==> src/rtl/adder_sched_pkg.sv <==
// Shared types and helpers for the SNN adder-node partial-sum scheduler.
package adder_sched_pkg;

    typedef enum logic [2:0] {
        IDLE    = 3'd0,
        RD_REQ  = 3'd1,
        RD_WAIT = 3'd2,
        SUM     = 3'd3,
        OUT     = 3'd4
    } state_t;

    localparam int LANES = 3;

    // Saturating add clamped to 2^w-1; operands must stay below 2^31.
    function automatic logic [31:0] sat_add(input logic [31:0] a, input logic [31:0] b,
                                            input int unsigned w);
        logic [31:0] sum_s;
        logic [31:0] max_s;
        sum_s = a + b;
        max_s = (32'd1 << w) - 32'd1;
        if (sum_s > max_s) begin
            sat_add = max_s;
        end else begin
            sat_add = sum_s;
        end
    endfunction

endpackage

==> src/rtl/adder_sched_cq.sv <==
// Completion queue: synchronous FIFO of neuron indices awaiting the adder.
module adder_sched_cq
    import adder_sched_pkg::*;
#(
    parameter int IDX_W = 5,
    parameter int DEPTH = 4
) (
    input  logic             clk,
    input  logic             rst_n,
    input  logic             push,
    input  logic [IDX_W-1:0] push_idx,
    input  logic             pop,
    output logic [IDX_W-1:0] head_idx,
    output logic             full,
    output logic             empty
);

    localparam int PTR_W = $clog2(DEPTH);

    logic [IDX_W-1:0] mem_r [DEPTH];
    logic [PTR_W-1:0] wr_ptr_r;
    logic [PTR_W-1:0] rd_ptr_r;
    logic [PTR_W:0]   cnt_r;
    logic             wr_ok_s;
    logic             rd_ok_s;

    assign full     = (cnt_r == (PTR_W+1)'(DEPTH));
    assign empty    = (cnt_r == {(PTR_W+1){1'b0}});
    // A full queue still takes a push when the head leaves in the same cycle.
    assign wr_ok_s  = push & (~full | pop);
    assign rd_ok_s  = pop & ~empty;
    assign head_idx = mem_r[rd_ptr_r];

    // Storage, pointers and occupancy count.
    always_ff @(posedge clk or negedge rst_n) begin
        if (!rst_n) begin
            for (int i = 0; i < DEPTH; i++) begin
                mem_r[i] <= {IDX_W{1'b0}};
            end
            wr_ptr_r <= {PTR_W{1'b0}};
            rd_ptr_r <= {PTR_W{1'b0}};
            cnt_r    <= {(PTR_W+1){1'b0}};
        end else begin
            if (wr_ok_s) begin
                mem_r[wr_ptr_r] <= push_idx;
                wr_ptr_r        <= wr_ptr_r + PTR_W'(1);
            end
            if (rd_ok_s) begin
                rd_ptr_r <= rd_ptr_r + PTR_W'(1);
            end
            case ({wr_ok_s, rd_ok_s})
                2'b10:   cnt_r <= cnt_r + (PTR_W+1)'(1);
                2'b01:   cnt_r <= cnt_r - (PTR_W+1)'(1);
                default: cnt_r <= cnt_r;
            endcase
        end
    end

endmodule

==> src/rtl/adder_psum_scheduler.sv <==
// Collects three partial-sum lanes per output neuron and sequences the
// fetch / add / threshold / write-back of each completed neuron.
module adder_psum_scheduler
    import adder_sched_pkg::*;
#(
    parameter int PSUM_W   = 9,
    parameter int POT_W    = 10,
    parameter int NEURON_N = 25,
    parameter int IDX_W    = 5,
    parameter int THRESH   = 64,
    parameter int CQ_DEPTH = 4
) (
    input  logic              clk,
    input  logic              rst_n,
    input  logic              psum_valid,
    output logic              psum_ready,
    input  logic [1:0]        psum_lane,
    input  logic [IDX_W-1:0]  psum_idx,
    input  logic [PSUM_W-1:0] psum_data,
    output logic              mem_rd_req,
    output logic [IDX_W-1:0]  mem_rd_idx,
    input  logic              mem_rd_valid,
    input  logic [POT_W-1:0]  mem_rd_data,
    output logic              mem_wr_en,
    output logic [IDX_W-1:0]  mem_wr_idx,
    output logic [POT_W-1:0]  mem_wr_data,
    output logic              out_valid,
    input  logic              out_ready,
    output logic [IDX_W-1:0]  out_idx,
    output logic [POT_W-1:0]  out_sum,
    output logic              out_spike,
    output logic              busy
);

    logic [LANES-1:0]  vld_r  [NEURON_N];
    logic [PSUM_W-1:0] data_r [NEURON_N][LANES];

    state_t            state_r;
    state_t            state_next_s;
    logic [IDX_W-1:0]  head_r;
    logic [IDX_W-1:0]  out_idx_r;
    logic [POT_W-1:0]  pot_r;
    logic [POT_W-1:0]  out_sum_r;
    logic [POT_W-1:0]  wr_data_r;
    logic              out_spike_r;
    logic              out_valid_r;
    logic              rd_req_r;

    logic [LANES-1:0]  lane_oh_s;
    logic [LANES-1:0]  cur_vld_s;
    logic              idx_ok_s;
    logic              ready_s;
    logic              accept_s;
    logic              push_s;
    logic              hs_s;
    logic              cq_full_s;
    logic              cq_empty_s;
    logic [IDX_W-1:0]  cq_head_s;
    logic [POT_W+1:0]  psum_tot_s;
    logic [POT_W-1:0]  sat_s;
    logic              spike_s;

    adder_sched_cq #(
        .IDX_W (IDX_W),
        .DEPTH (CQ_DEPTH)
    ) u_cq (
        .clk      (clk),
        .rst_n    (rst_n),
        .push     (push_s),
        .push_idx (psum_idx),
        .pop      (hs_s),
        .head_idx (cq_head_s),
        .full     (cq_full_s),
        .empty    (cq_empty_s)
    );

    // Offer qualification: lane decode, duplicate and queue-full stalls.
    always_comb begin
        lane_oh_s = 3'b000;
        cur_vld_s = 3'b000;
        case (psum_lane)
            2'd0:    lane_oh_s = 3'b001;
            2'd1:    lane_oh_s = 3'b010;
            2'd2:    lane_oh_s = 3'b100;
            default: lane_oh_s = 3'b000;
        endcase
        idx_ok_s = (psum_idx < IDX_W'(NEURON_N));
        if (idx_ok_s) begin
            cur_vld_s = vld_r[psum_idx];
        end else begin
            cur_vld_s = 3'b000;
        end
        ready_s  = idx_ok_s & (lane_oh_s != 3'b000) & ((cur_vld_s & lane_oh_s) == 3'b000)
                 & ~(((cur_vld_s | lane_oh_s) == 3'b111) & cq_full_s);
        accept_s = psum_valid & ready_s;
        push_s   = accept_s & ((cur_vld_s | lane_oh_s) == 3'b111);
    end

    // Head bits still read as set during the handshake cycle, so a re-offer waits one more cycle.
    always_ff @(posedge clk or negedge rst_n) begin
        if (!rst_n) begin
            for (int n = 0; n < NEURON_N; n++) begin
                vld_r[n] <= {LANES{1'b0}};
                for (int l = 0; l < LANES; l++) begin
                    data_r[n][l] <= {PSUM_W{1'b0}};
                end
            end
        end else begin
            if (hs_s) begin
                vld_r[head_r] <= {LANES{1'b0}};
            end
            if (accept_s) begin
                vld_r[psum_idx][psum_lane]  <= 1'b1;
                data_r[psum_idx][psum_lane] <= psum_data;
            end
        end
    end

    // Potential plus the three lanes of the head neuron, saturated.
    always_comb begin
        psum_tot_s = (POT_W+2)'(data_r[head_r][2'd0]) + (POT_W+2)'(data_r[head_r][2'd1])
                   + (POT_W+2)'(data_r[head_r][2'd2]);
        sat_s      = POT_W'(sat_add(32'(pot_r), 32'(psum_tot_s), POT_W));
        spike_s    = (sat_s >= POT_W'(THRESH));
    end

    assign hs_s = out_valid_r & out_ready;

    // Next-state logic of the sequencing FSM.
    always_comb begin
        state_next_s = state_r;
        case (state_r)
            IDLE: begin
                if (!cq_empty_s) begin
                    state_next_s = RD_REQ;
                end else begin
                    state_next_s = IDLE;
                end
            end
            RD_REQ:  state_next_s = RD_WAIT;
            RD_WAIT: begin
                if (mem_rd_valid) begin
                    state_next_s = SUM;
                end else begin
                    state_next_s = RD_WAIT;
                end
            end
            SUM:     state_next_s = OUT;
            OUT: begin
                if (hs_s) begin
                    state_next_s = IDLE;
                end else begin
                    state_next_s = OUT;
                end
            end
            default: state_next_s = IDLE;
        endcase
    end

    // State register plus registered strobes and result fields.
    always_ff @(posedge clk or negedge rst_n) begin
        if (!rst_n) begin
            state_r     <= IDLE;
            rd_req_r    <= 1'b0;
            out_valid_r <= 1'b0;
            head_r      <= {IDX_W{1'b0}};
            pot_r       <= {POT_W{1'b0}};
            out_idx_r   <= {IDX_W{1'b0}};
            out_sum_r   <= {POT_W{1'b0}};
            out_spike_r <= 1'b0;
            wr_data_r   <= {POT_W{1'b0}};
        end else begin
            state_r     <= state_next_s;
            rd_req_r    <= (state_next_s == RD_REQ);
            out_valid_r <= (state_next_s == OUT);
            if ((state_r == IDLE) && !cq_empty_s) begin
                head_r <= cq_head_s;
            end
            if ((state_r == RD_WAIT) && mem_rd_valid) begin
                pot_r <= mem_rd_data;
            end
            if (state_r == SUM) begin
                out_idx_r   <= head_r;
                out_sum_r   <= sat_s;
                out_spike_r <= spike_s;
                wr_data_r   <= spike_s ? {POT_W{1'b0}} : sat_s;
            end
        end
    end

    assign psum_ready  = ready_s;
    assign mem_rd_req  = rd_req_r;
    assign mem_rd_idx  = head_r;
    assign mem_wr_en   = hs_s;
    assign mem_wr_idx  = head_r;
    assign mem_wr_data = wr_data_r;
    assign out_valid   = out_valid_r;
    assign out_idx     = out_idx_r;
    assign out_sum     = out_sum_r;
    assign out_spike   = out_spike_r;
    assign busy        = (state_r != IDLE) | ~cq_empty_s;

endmodule

==> config.mk <==
export PLATFORM = ihp-sg13g2
export DESIGN_NAME = adder_psum_scheduler
export DESIGN_NICKNAME = d
export VERILOG_FILES = /design/src/rtl/adder_sched_pkg.sv /design/src/rtl/adder_sched_cq.sv /design/src/rtl/adder_psum_scheduler.sv
export SDC_FILE = /design/constraint.sdc
export NUM_CORES = 1
export LEC_CHECK = 0
export BUFFER_PORTS_ARGS = -buffer_cell sg13g2_buf_4
export CAP_MARGIN = 20
export CORE_MARGIN = 20
export CORE_UTILIZATION = 45
export DETAILED_ROUTE_END_ITERATION = 6
export GPL_TIMING_DRIVEN = 0
export PLACE_DENSITY = 0.6
export SYNTH_ARGS = -nofsm -noshare
export SYNTH_HDL_FRONTEND = slang
export SYNTH_HIERARCHICAL = 1
export SYNTH_SLANG_ARGS = --single-unit
==> constraint.sdc <==
create_clock -name clk -period 8.65 [get_ports clk]
set_clock_uncertainty 0.15 [all_clocks]
set_input_delay 0.865 -clock clk [delete_from_list [all_inputs] [get_ports clk]]
set_output_delay 0.865 -clock clk [all_outputs]
set_load 0.1 [all_outputs]
==> results of run 1 <==
==> worst min-delay path, delay by kind of cell, from the launching register on <==
kind,cells,cell delay [ns]
compound gates,1,0.04
flops,1,0.18
simple gates,1,0.04
==> per-layer routing <==
layer / vias up / routed length, um / share of wire, %
Metal5: - / 888 / 0.41
Metal4: 73 / 11500 / 5.3
Metal3: 1227 / 105000 / 48
Metal1: 13294 / - / -
Metal2: 14708 / 99000 / 46
==> power by group through the flow <==
| stage | logic, mW | clock network [mW] | registers [mW] |
|---|---|---|---|
| final | 2.49 | 3.35 | 5.60 |
| after global routing | 2.61 | 3.45 | 5.61 |
| after CTS | 2.46 | 3.32 | 5.60 |
| after detailed placement | 2.45 | 0 | 5.64 |
| after global placement | 2.25 | 0 | 5.70 |
| after floorplan | 1.48 | 0 | 5.77 |
==> cells by family after synthesis <==
group / Yosys count
multiplexers: 970
flip-flops: 818
AND/OR/NAND/NOR: 670
buffers and inverters: 418
AO/OA/AOI/OAI: 264
XOR/XNOR: 46
other: 1
==> flip-flops by register name, summed over array words and instances, names as in the netlist, 2 cells and up <==
register,count
u_cq/wr_ptr_r,2
mem_wr_data,6
out_idx,5
state_r,2
u_cq/rd_ptr_r,2
data_r,675
vld_r,75
pot_r,10
u_cq/cnt_r,3
u_cq/mem_r,20
mem_rd_idx,5
out_sum,10
==> worst paths after layout <==
check | start | to | slack [ns]
worst max-delay path | mem_rd_idx[1] | out_sum[6] | 0.86
worst min-delay path | out_idx[3] | out_idx[3] | 0.14
worst max register to register | mem_rd_idx[1] | out_sum[6] | 0.86
worst min register to register | out_idx[3] | out_idx[3] | 0.14
max in group asynchronous | rst_n | data_r[318] | 5.99
min in group asynchronous | rst_n | data_r[451] | 1.40
==> Yosys cell counts, drive strengths merged (41+ instances only) <==
master	number	area share (%)
inv	62	0.47
mux2	878	22
buf	356	5.9
o21ai	92	1.1
nand3	137	1.7
nand2	196	1.9
a22oi	64	0.94
mux4	92	4.8
and2	45	0.55
a21oi	41	0.51
dfrbpq	818	54
nor2	73	0.72
nor3	41	0.53
==> cell type report <==
class / count / area share (%)
flip-flops and latches: 818 / 48.0
repair buffers: 469 / 4.57
tie cells: 4 / 0.0348
diodes: 2 / 0.0130
multi-input cells: 1950 / 34.7
clock buffers: 130 / 7.07
plain buffers: 356 / 5.18
inverters: 62 / 0.413
==> stage by stage <==
stage               util, %  total power, mW  instance area (sq um)
floorplan                 -             7.25                  73700
global placement       46.0             7.95                  74500
finish                 51.5             11.4                  83400
detailed placement     47.9             8.08                  77500
global route           51.5             11.7                  83400
CTS                    51.5             11.4                  83400
==> metrics, run 1 <==
outcome complete, but fails checks; failing checks max-fanout violations; final wirelength 216000 um; gr usage total 13.9%; largest family of logic cells by synthesized area multiplexers; core area 162000 sq um; Max Cap Viol 0; Area Overhead vs Synth 13.2%; Ports 72; initial antenna violation count 0; GR Overflow Total 0; compound-cell area share of the yosys netlist 3.82%; Well Taps 0; Clock Sink Count 818; CTS root buf buf_16; GRT Max-Usage Layer Metal2; Pleak 5560 nW; post-DR wirelength/cell 57.0 um; Fin. Hold Viols 0; CP delay by family, top buffers and inverters; mux contribution to synthesized area 26.4%; Mean Syn Cell Area 23.1 sq um; share of cells above drive strength 1 10.7%; Psw 2.67 mW; most common cell after layout, fill and taps aside mux2_1; CP Class reg -> reg; Sw Share 23.4%; grt Metal2 use 30.8%; cells on worst reg2reg path 33; Simple-Gate Fraction of Synth Area 8.20%; CTS Hold Buffers Added 0; Reg clk slew, reported paths 0.02 ns; crit path time final 7.79 ns; Sequential Power Share 48.9%; fillers 8382; register area 40100 sq um; Crit. End Element register; Crit Path Max Fanout 8; DRT iter0 DRCs 2192; Final Cycle Share 90.1%; commonest cells after routing, fill and taps aside mux2_1, dfrbpq_1, buf_1; Hold Path Depth 2; vias in the first global route 30085; Final HPWL DP 175000 um; via count 29302; Hold Path Class reg -> reg; slowest stage cell, crit path buf_1; IO Port Bufs 56; Buf/Inv on CP 22; Final ANT Viol Nets 0; CTS tree built; RePlAce Congestion 0.500; count of different cell masters after synthesis 40; Clk network pwr share 29.3%; H-tree depth 4; latest clock arrival within the worst-skew pair 0.36 ns; mapped cell area 73700 sq um; Initial Util 45.5%; Seq/Total Area, Yosys 54.4%; CP Launch Type register; Slew @ Worst Pin 0.783 ns; Hold Slack 0.138 ns; fmax 128 MHz; Non-Filler Instances 3791; post_cts resized 0; first-pass GRT wire length 292000 um; Worst Path Arrival 7.86 ns; DR vias/cell 7.73; Metal3 GRT Util 24.3%; Seq cells post-synth 818; CP dominant cell by count buf_1; Setup Viol. Count Final 0; unrepaired setup endpoints after global routing no; DIE AREA 198000 sq um; Core Rows 106; cts bufs inserted 120; Metal4 Use GR 0.966%; DR pass1 iterations 5; max-fanout violation count 1; Die W 445 um; Final TNS setup 0 ns; Worst Path Required 8.72 ns; Peak VDD IR 3370 uV; DRC Markers 0; PD cells 137 nW/um^2; Mapped Cells 3187; multi-input logic area 29000 sq um; Cells after DPL 3659; largest net degree at the start of global routing 17; P_int 8.76 mW; Final WS setup 0.858 ns; synthesis warning total 4; critical path depth 33; Slew headroom 68.8%; xor-xnor portion of the synthesized cell area 0.906%; pre-CTS WS 0.918 ns; crit-path max cell delay 0.47 ns; post-CTS setup buffer count 0; fin nets 3812; top_reg_cell synth dfrbpq_1; Die Y 445 um; fin. max-slew vios 0; combinational cell fraction of total power 21.7%; clk buf depth 3
Note: power is estimated with default switching activity, not from simulation.
==> run 2, diff against run 1 <==
--- a/config.mk
+++ b/config.mk
@@ -7,11 +7,14 @@
 export LEC_CHECK = 0
 export BUFFER_PORTS_ARGS = -buffer_cell sg13g2_buf_4
 export CAP_MARGIN = 20
+export CELL_PAD_IN_SITES_DETAIL_PLACEMENT = 1
+export CELL_PAD_IN_SITES_GLOBAL_PLACEMENT = 2
 export CORE_MARGIN = 20
 export CORE_UTILIZATION = 45
 export DETAILED_ROUTE_END_ITERATION = 6
 export GPL_TIMING_DRIVEN = 0
-export PLACE_DENSITY = 0.6
+export PLACE_DENSITY = 0.76
+export RECOVER_POWER = 25
 export SYNTH_ARGS = -nofsm -noshare
 export SYNTH_HDL_FRONTEND = slang
 export SYNTH_HIERARCHICAL = 1
==> metrics, run 2 (synthesis gave the netlist of run 1 again) <==
clk buf depth 3 (unchanged); largest net degree at the start of global routing 17 (unchanged); CP Launch Type register; cts bufs inserted 120 (unchanged); post_cts resized 0 (unchanged); gr usage total 14.5% (+0.63 points); fillers 9452 (+13%); Crit. End Element register; Worst Path Required 8.72 ns (about the same); Crit Path Max Fanout 8 (unchanged); Setup Viol. Count Final 0 (unchanged); DR vias/cell 7.77 (+0.52%); Hold Path Class reg -> reg; DRC Markers 0 (unchanged); Final HPWL DP 184000 um (+4.8%); PD cells 138 nW/um^2 (+0.48%); share of cells above drive strength 1 9.93% (-0.76 points); H-tree depth 4 (unchanged); Peak VDD IR 13900 uV (+310%); Area Overhead vs Synth 12.9%; via count 29422 (+0.41%); Slew @ Worst Pin 0.921 ns (+0.138 ns); fmax 126 MHz (-1.7%); IO Port Bufs 56 (unchanged); Cells after DPL 3656 (-0.082%); Core Rows 106 (unchanged); Pleak 5250 nW (-5.5%); unrepaired setup endpoints after global routing no; register area 40100 sq um (unchanged); Final TNS setup 0 ns (unchanged); CTS Hold Buffers Added 0 (unchanged); Non-Filler Instances 3787 (-0.11%); Reg clk slew, reported paths 0.03 ns (about the same); slowest stage cell, crit path buf_1; RePlAce Congestion 0.480 (-4.0%); Ports 72 (unchanged); Final Cycle Share 91.7% (+1.6 points); DRT iter0 DRCs 1950 (-11%); crit path time final 7.93 ns (+0.139 ns); post-DR wirelength/cell 59.7 um (+4.7%); crit-path max cell delay 0.45 ns (-0.02 ns); multi-input logic area 29000 sq um (unchanged); max-fanout violation count 1 (unchanged); CTS root buf buf_16; Worst Path Arrival 8.00 ns (+0.14 ns); first-pass GRT wire length 305000 um (+4.6%); Well Taps 0 (unchanged); commonest cells after routing, fill and taps aside mux2_1, dfrbpq_1, buf_1; vias in the first global route 30673 (+2.0%); Clock Sink Count 818 (unchanged); Max Cap Viol 0 (unchanged); Overall Power 11.5 mW (+0.21%); most common cell after layout, fill and taps aside mux2_1; CTS tree built; core area 162000 sq um (unchanged); Die W 445 um (unchanged); Die Y 445 um (unchanged); CP dominant cell by count buf_1; latest clock arrival within the worst-skew pair 0.36 ns (about the same); final wirelength 226000 um (+4.6%); Final ANT Viol Nets 0 (unchanged); DIE AREA 198000 sq um (unchanged); Reg with most FFs data_r; Initial Util 45.5% (unchanged); biggest regs data_r x675, vld_r x75, u_cq/mem_r x20; post-CTS setup buffer count 0 (unchanged); Slew headroom 63.3% (-5.5 points); failing checks max-fanout violations; max reg flops 675 (unchanged); DR pass1 iterations 4 (-1); fin nets 3809 (-0.079%); final core utilization 51.4% (-0.14 points); GR Overflow Total 0 (unchanged); fin. max-slew vios 0 (unchanged); CP Class reg -> reg; outcome complete, but fails checks; Fin. Hold Viols 0 (unchanged); initial antenna violation count 0 (unchanged)
[run 2: cell types whose count changed in the layout (fill, tap and decap cells not counted)]
cell,previous run,this run
buf_8,39,38
dlygate4sd2_1,0,2
buf_4,105,78
buf_2,95,94
antennanp,2,1
buf_1,571,595
[run 2: final timing paths]
check | slack, ns | depth (start not counted) | from | end
setup / recovery | 0.72 | 33 | mem_rd_idx[1] | out_sum[2]
hold / removal | 0.13 | 2 | out_idx[1] | out_idx[1]
setup reg to reg | 0.72 | 33 | mem_rd_idx[1] | out_sum[2]
hold reg to reg | 0.13 | 2 | out_idx[1] | out_idx[1]
max in group asynchronous | 5.98 | 7 | rst_n | data_r[266]
min in group asynchronous | 1.20 | 3 | rst_n | data_r[193]
[run 2: routing by layer]
| metal | share of wire, % | GRT usage [%] | vias up | routed length (um) |
|---|---|---|---|---|
| Metal5 | 0.34 | 0.160 | - | 763 |
| Metal4 | 3.5 | 0.473 | 24 | 7980 |
| Metal3 | 48 | 25.1 | 874 | 109000 |
| Metal2 | 48 | 32.9 | 15217 | 108000 |
| Metal1 | - | - | 13307 | - |
[run 2: per-stage QoR]
stage / cell area [sq um] / worst slack [ns] / hold slack [ns]
6_report: 83200 / 0.719 / 0.134
3_5_place_dp: 77500 / 0.933 / 0.132
5_1_grt: 83200 / 0.442 / 0.150
4_1_cts: 83400 / 0.893 / 0.139
3_3_place_gp: 74500 / 2.18 / 0.125
2_1_floorplan: 73700 / 4.66 / 0.116
[run 2: worst max-delay path, delay by kind of cell, from the launching register on]
kind                      cells  cell delay [ns]
muxes                         2             0.46
AOI/OAI and AO/OA             5             0.69
and+or+nand+nor               2             0.20
xor gates and xnor gates      2             0.31
buffers and inverters        22             5.67
DFF                           1             0.24
[run 2: power breakdown]
part / switching [mW] / internal (mW)
Sequential: 0.107 / 5.49
Clock: 1.18 / 2.18
Combinational: 1.44 / 1.06
Total: 2.73 / 8.72
[run 2: cell type report]
cell class / count / area share [%]
antenna: 1 / 0.00654
buffer: 356 / 5.17
clock buffer: 130 / 7.09
inverter: 62 / 0.414
multi-input combinational: 1950 / 34.8
sequential: 818 / 48.2
tie: 4 / 0.0349
timing repair buffer: 466 / 4.33
==> run 3, diff against run 2 <==
--- a/config.mk
+++ b/config.mk
@@ -10,11 +10,12 @@
 export CELL_PAD_IN_SITES_DETAIL_PLACEMENT = 1
 export CELL_PAD_IN_SITES_GLOBAL_PLACEMENT = 2
 export CORE_MARGIN = 20
-export CORE_UTILIZATION = 45
+export CORE_UTILIZATION = 50
 export DETAILED_ROUTE_END_ITERATION = 6
 export GPL_TIMING_DRIVEN = 0
-export PLACE_DENSITY = 0.76
+export PLACE_DENSITY = 0.84
 export RECOVER_POWER = 25
+export REMOVE_ABC_BUFFERS = 1
 export SYNTH_ARGS = -nofsm -noshare
 export SYNTH_HDL_FRONTEND = slang
 export SYNTH_HIERARCHICAL = 1
==> metrics, run 3 (synthesis gave the netlist of run 1 again) <==
outcome complete, but fails checks; failing checks max-fanout violations; Cells after DPL 3438 (-6.0%); DRT iter0 DRCs 1940 (-0.51%); Worst Path Required 8.73 ns (about the same); max-fanout violation count 1 (unchanged); Ports 72 (unchanged); P_int 8.49 mW (-2.7%); DIE AREA 180000 sq um (-9.1%); IO Port Bufs 67 (+20%); gr usage total 13.8% (-0.73 points); biggest regs data_r x675, vld_r x75, u_cq/mem_r x20; Clk network pwr share 30.3% (+0.9 points); post-CTS setup buffer count 0 (unchanged); DR vias/cell 7.93 (+2.0%); Core Rows 100 (-5.7%); core area 145000 sq um (-10%); CTS Hold Buffers Added 0 (unchanged); Non-Filler Instances 3568 (-5.8%); Max Cap Viol 0 (unchanged); initial antenna violation count 4 (+4); Final Cell Area 80000 sq um (-3.9%); CP dominant cell by count buf_1; Final ANT Viol Nets 0 (unchanged); Reg clk slew, reported paths 0.02 ns (about the same); Setup Viol. Count Final 0 (unchanged); DR pass1 iterations 5 (+1); PD cells 138 nW/um^2 (+0.40%); commonest cells after routing, fill and taps aside mux2_1, dfrbpq_1, buf_1; Sw Share 23.2% (-0.64 points); Fin. Hold Viols 0 (unchanged); final core utilization 55.2% (+3.8 points); crit path cell chain buf_1 > buf_1 > buf_1 > buf_1 > and2_1 > buf_1 > buf_1 > buf_1 > and2_1 > a221oi_1 > and4_1 > a221oi_1 > xor2_1 > xnor2_1 > a221oi_1 > and3_2 > or4_1 > a22oi_1 > o21ai_1 > nand4_1 > buf_1 > a22oi_1; crit path time final 6.02 ns (-1.91 ns); cts bufs inserted 120 (unchanged); Die W 424 um (-4.7%); RePlAce Congestion 0.471 (-2.0%); GR Overflow Total 0 (unchanged); Reg with most FFs data_r; Hold Slack 0.132 ns (-0.00194 ns); DRC Markers 0 (unchanged); post_cts resized 0 (unchanged); CP Class reg -> reg; CTS tree built; CTS root buf buf_16; unrepaired setup endpoints after global routing no; Sequential Power Share 50.7% (+1.9 points); Psw 2.56 mW (-6.1%); Peak VDD IR 1950 uV (-86%); fmax 166 MHz (+32%); vias in the first global route 29570 (-3.6%); H-tree depth 4 (unchanged); Slew headroom 72.0% (+8.8 points); final wirelength 195000 um (-14%); most common cell after layout, fill and taps aside mux2_1; Final Cycle Share 69.6% (-22 points); number of diodes 0 (-1); Die Y 424 um (-4.7%); combinational cell fraction of total power 19.0% (-2.8 points); Area Overhead vs Synth 8.52%; fillers 8235 (-13%); Clock Sink Count 818 (unchanged); Crit. End Element register; Hold Path Class reg -> reg; largest net degree at the start of global routing 17 (unchanged); area of placed instances 74300 sq um (-4.2%); fin nets 3591 (-5.7%); Crit Path Max Fanout 8 (unchanged); share of cells above drive strength 1 5.33% (-4.6 points); Final HPWL DP 151000 um (-18%); clk buf depth 3 (unchanged); crit-path max cell delay 0.47 ns (+0.02 ns); fin. max-slew vios 0 (unchanged); slowest stage cell, crit path a221oi_1; via count 28277 (-3.9%); Slew @ Worst Pin 0.701 ns (-0.220 ns); Initial Util 50.8% (+5.3 points); Worst Path Arrival 6.10 ns (-1.90 ns); Pleak 4330 nW (-18%); latest clock arrival within the worst-skew pair 0.36 ns (about the same); Final TNS setup 0 ns (unchanged); max reg flops 675 (unchanged); Well Taps 0 (unchanged); first-pass GRT wire length 273000 um (-10%); CP Launch Type register; post-DR wirelength/cell 54.5 um (-8.6%)
run 3: per-layer routing:
layer | GRT usage (%) | part of all wire, % | vias up | wire length (um)
Metal5 | 0.0530 | 0.21 | - | 406
Metal2 | 31.9 | 49 | 14494 | 95700
Metal1 | - | - | 12866 | -
Metal4 | 1.27 | 4.7 | 31 | 9120
Metal3 | 22.8 | 46 | 886 | 89400
run 3: through the flow:
step | worst slack [ns] | total power, mW
global route | 2.33 | 11.3
floorplan | 1.17 | 7.40
finish | 2.63 | 11.1
CTS | 2.78 | 11.0
global placement | -2.55 | 8.27
detailed placement | 2.73 | 7.75
run 3: final timing paths:
check,start,endpoint,slack [ns],cells past startpoint
max in group asynchronous,rst_n,data_r[495],6.12,7
min in group asynchronous,rst_n,data_r[458],1.38,4
setup reg to reg,mem_rd_idx[0],out_sum[7],2.63,22
hold / removal,out_idx[4],out_idx[4],0.13,2
setup / recovery,mem_rd_idx[0],out_sum[7],2.63,22
hold reg to reg,out_idx[4],out_idx[4],0.13,2
run 3: worst max-delay path: cells and delay by family (launching register included):
| kind | cells | cell delay [ns] |
|---|---|---|
| AND/OR/NAND/NOR | 6 | 1.29 |
| XOR/XNOR | 2 | 0.37 |
| buffers and inverters | 8 | 2.38 |
| AO/OA/AOI/OAI | 6 | 1.40 |
| flip-flops | 1 | 0.28 |
run 3: area by class of cell:
type	count	area, sq um	area share [%]
inverter	62	345	0.431
multi-input combinational	1950	29000	36.2
timing repair buffer	604	4680	5.85
sequential	818	40100	50.1
clock buffer	130	5900	7.37
tie	4	29.0	0.0363
run 3: power by group through the flow:
| stage | clock network [mW] | logic (mW) | registers, mW |
|---|---|---|---|
| floorplan | 0 | 1.49 | 5.91 |
| global placement | 0 | 2.36 | 5.91 |
| detailed placement | 0 | 2.10 | 5.65 |
| CTS | 3.32 | 2.11 | 5.61 |
| global route | 3.44 | 2.21 | 5.63 |
| finish | 3.35 | 2.10 | 5.61 |
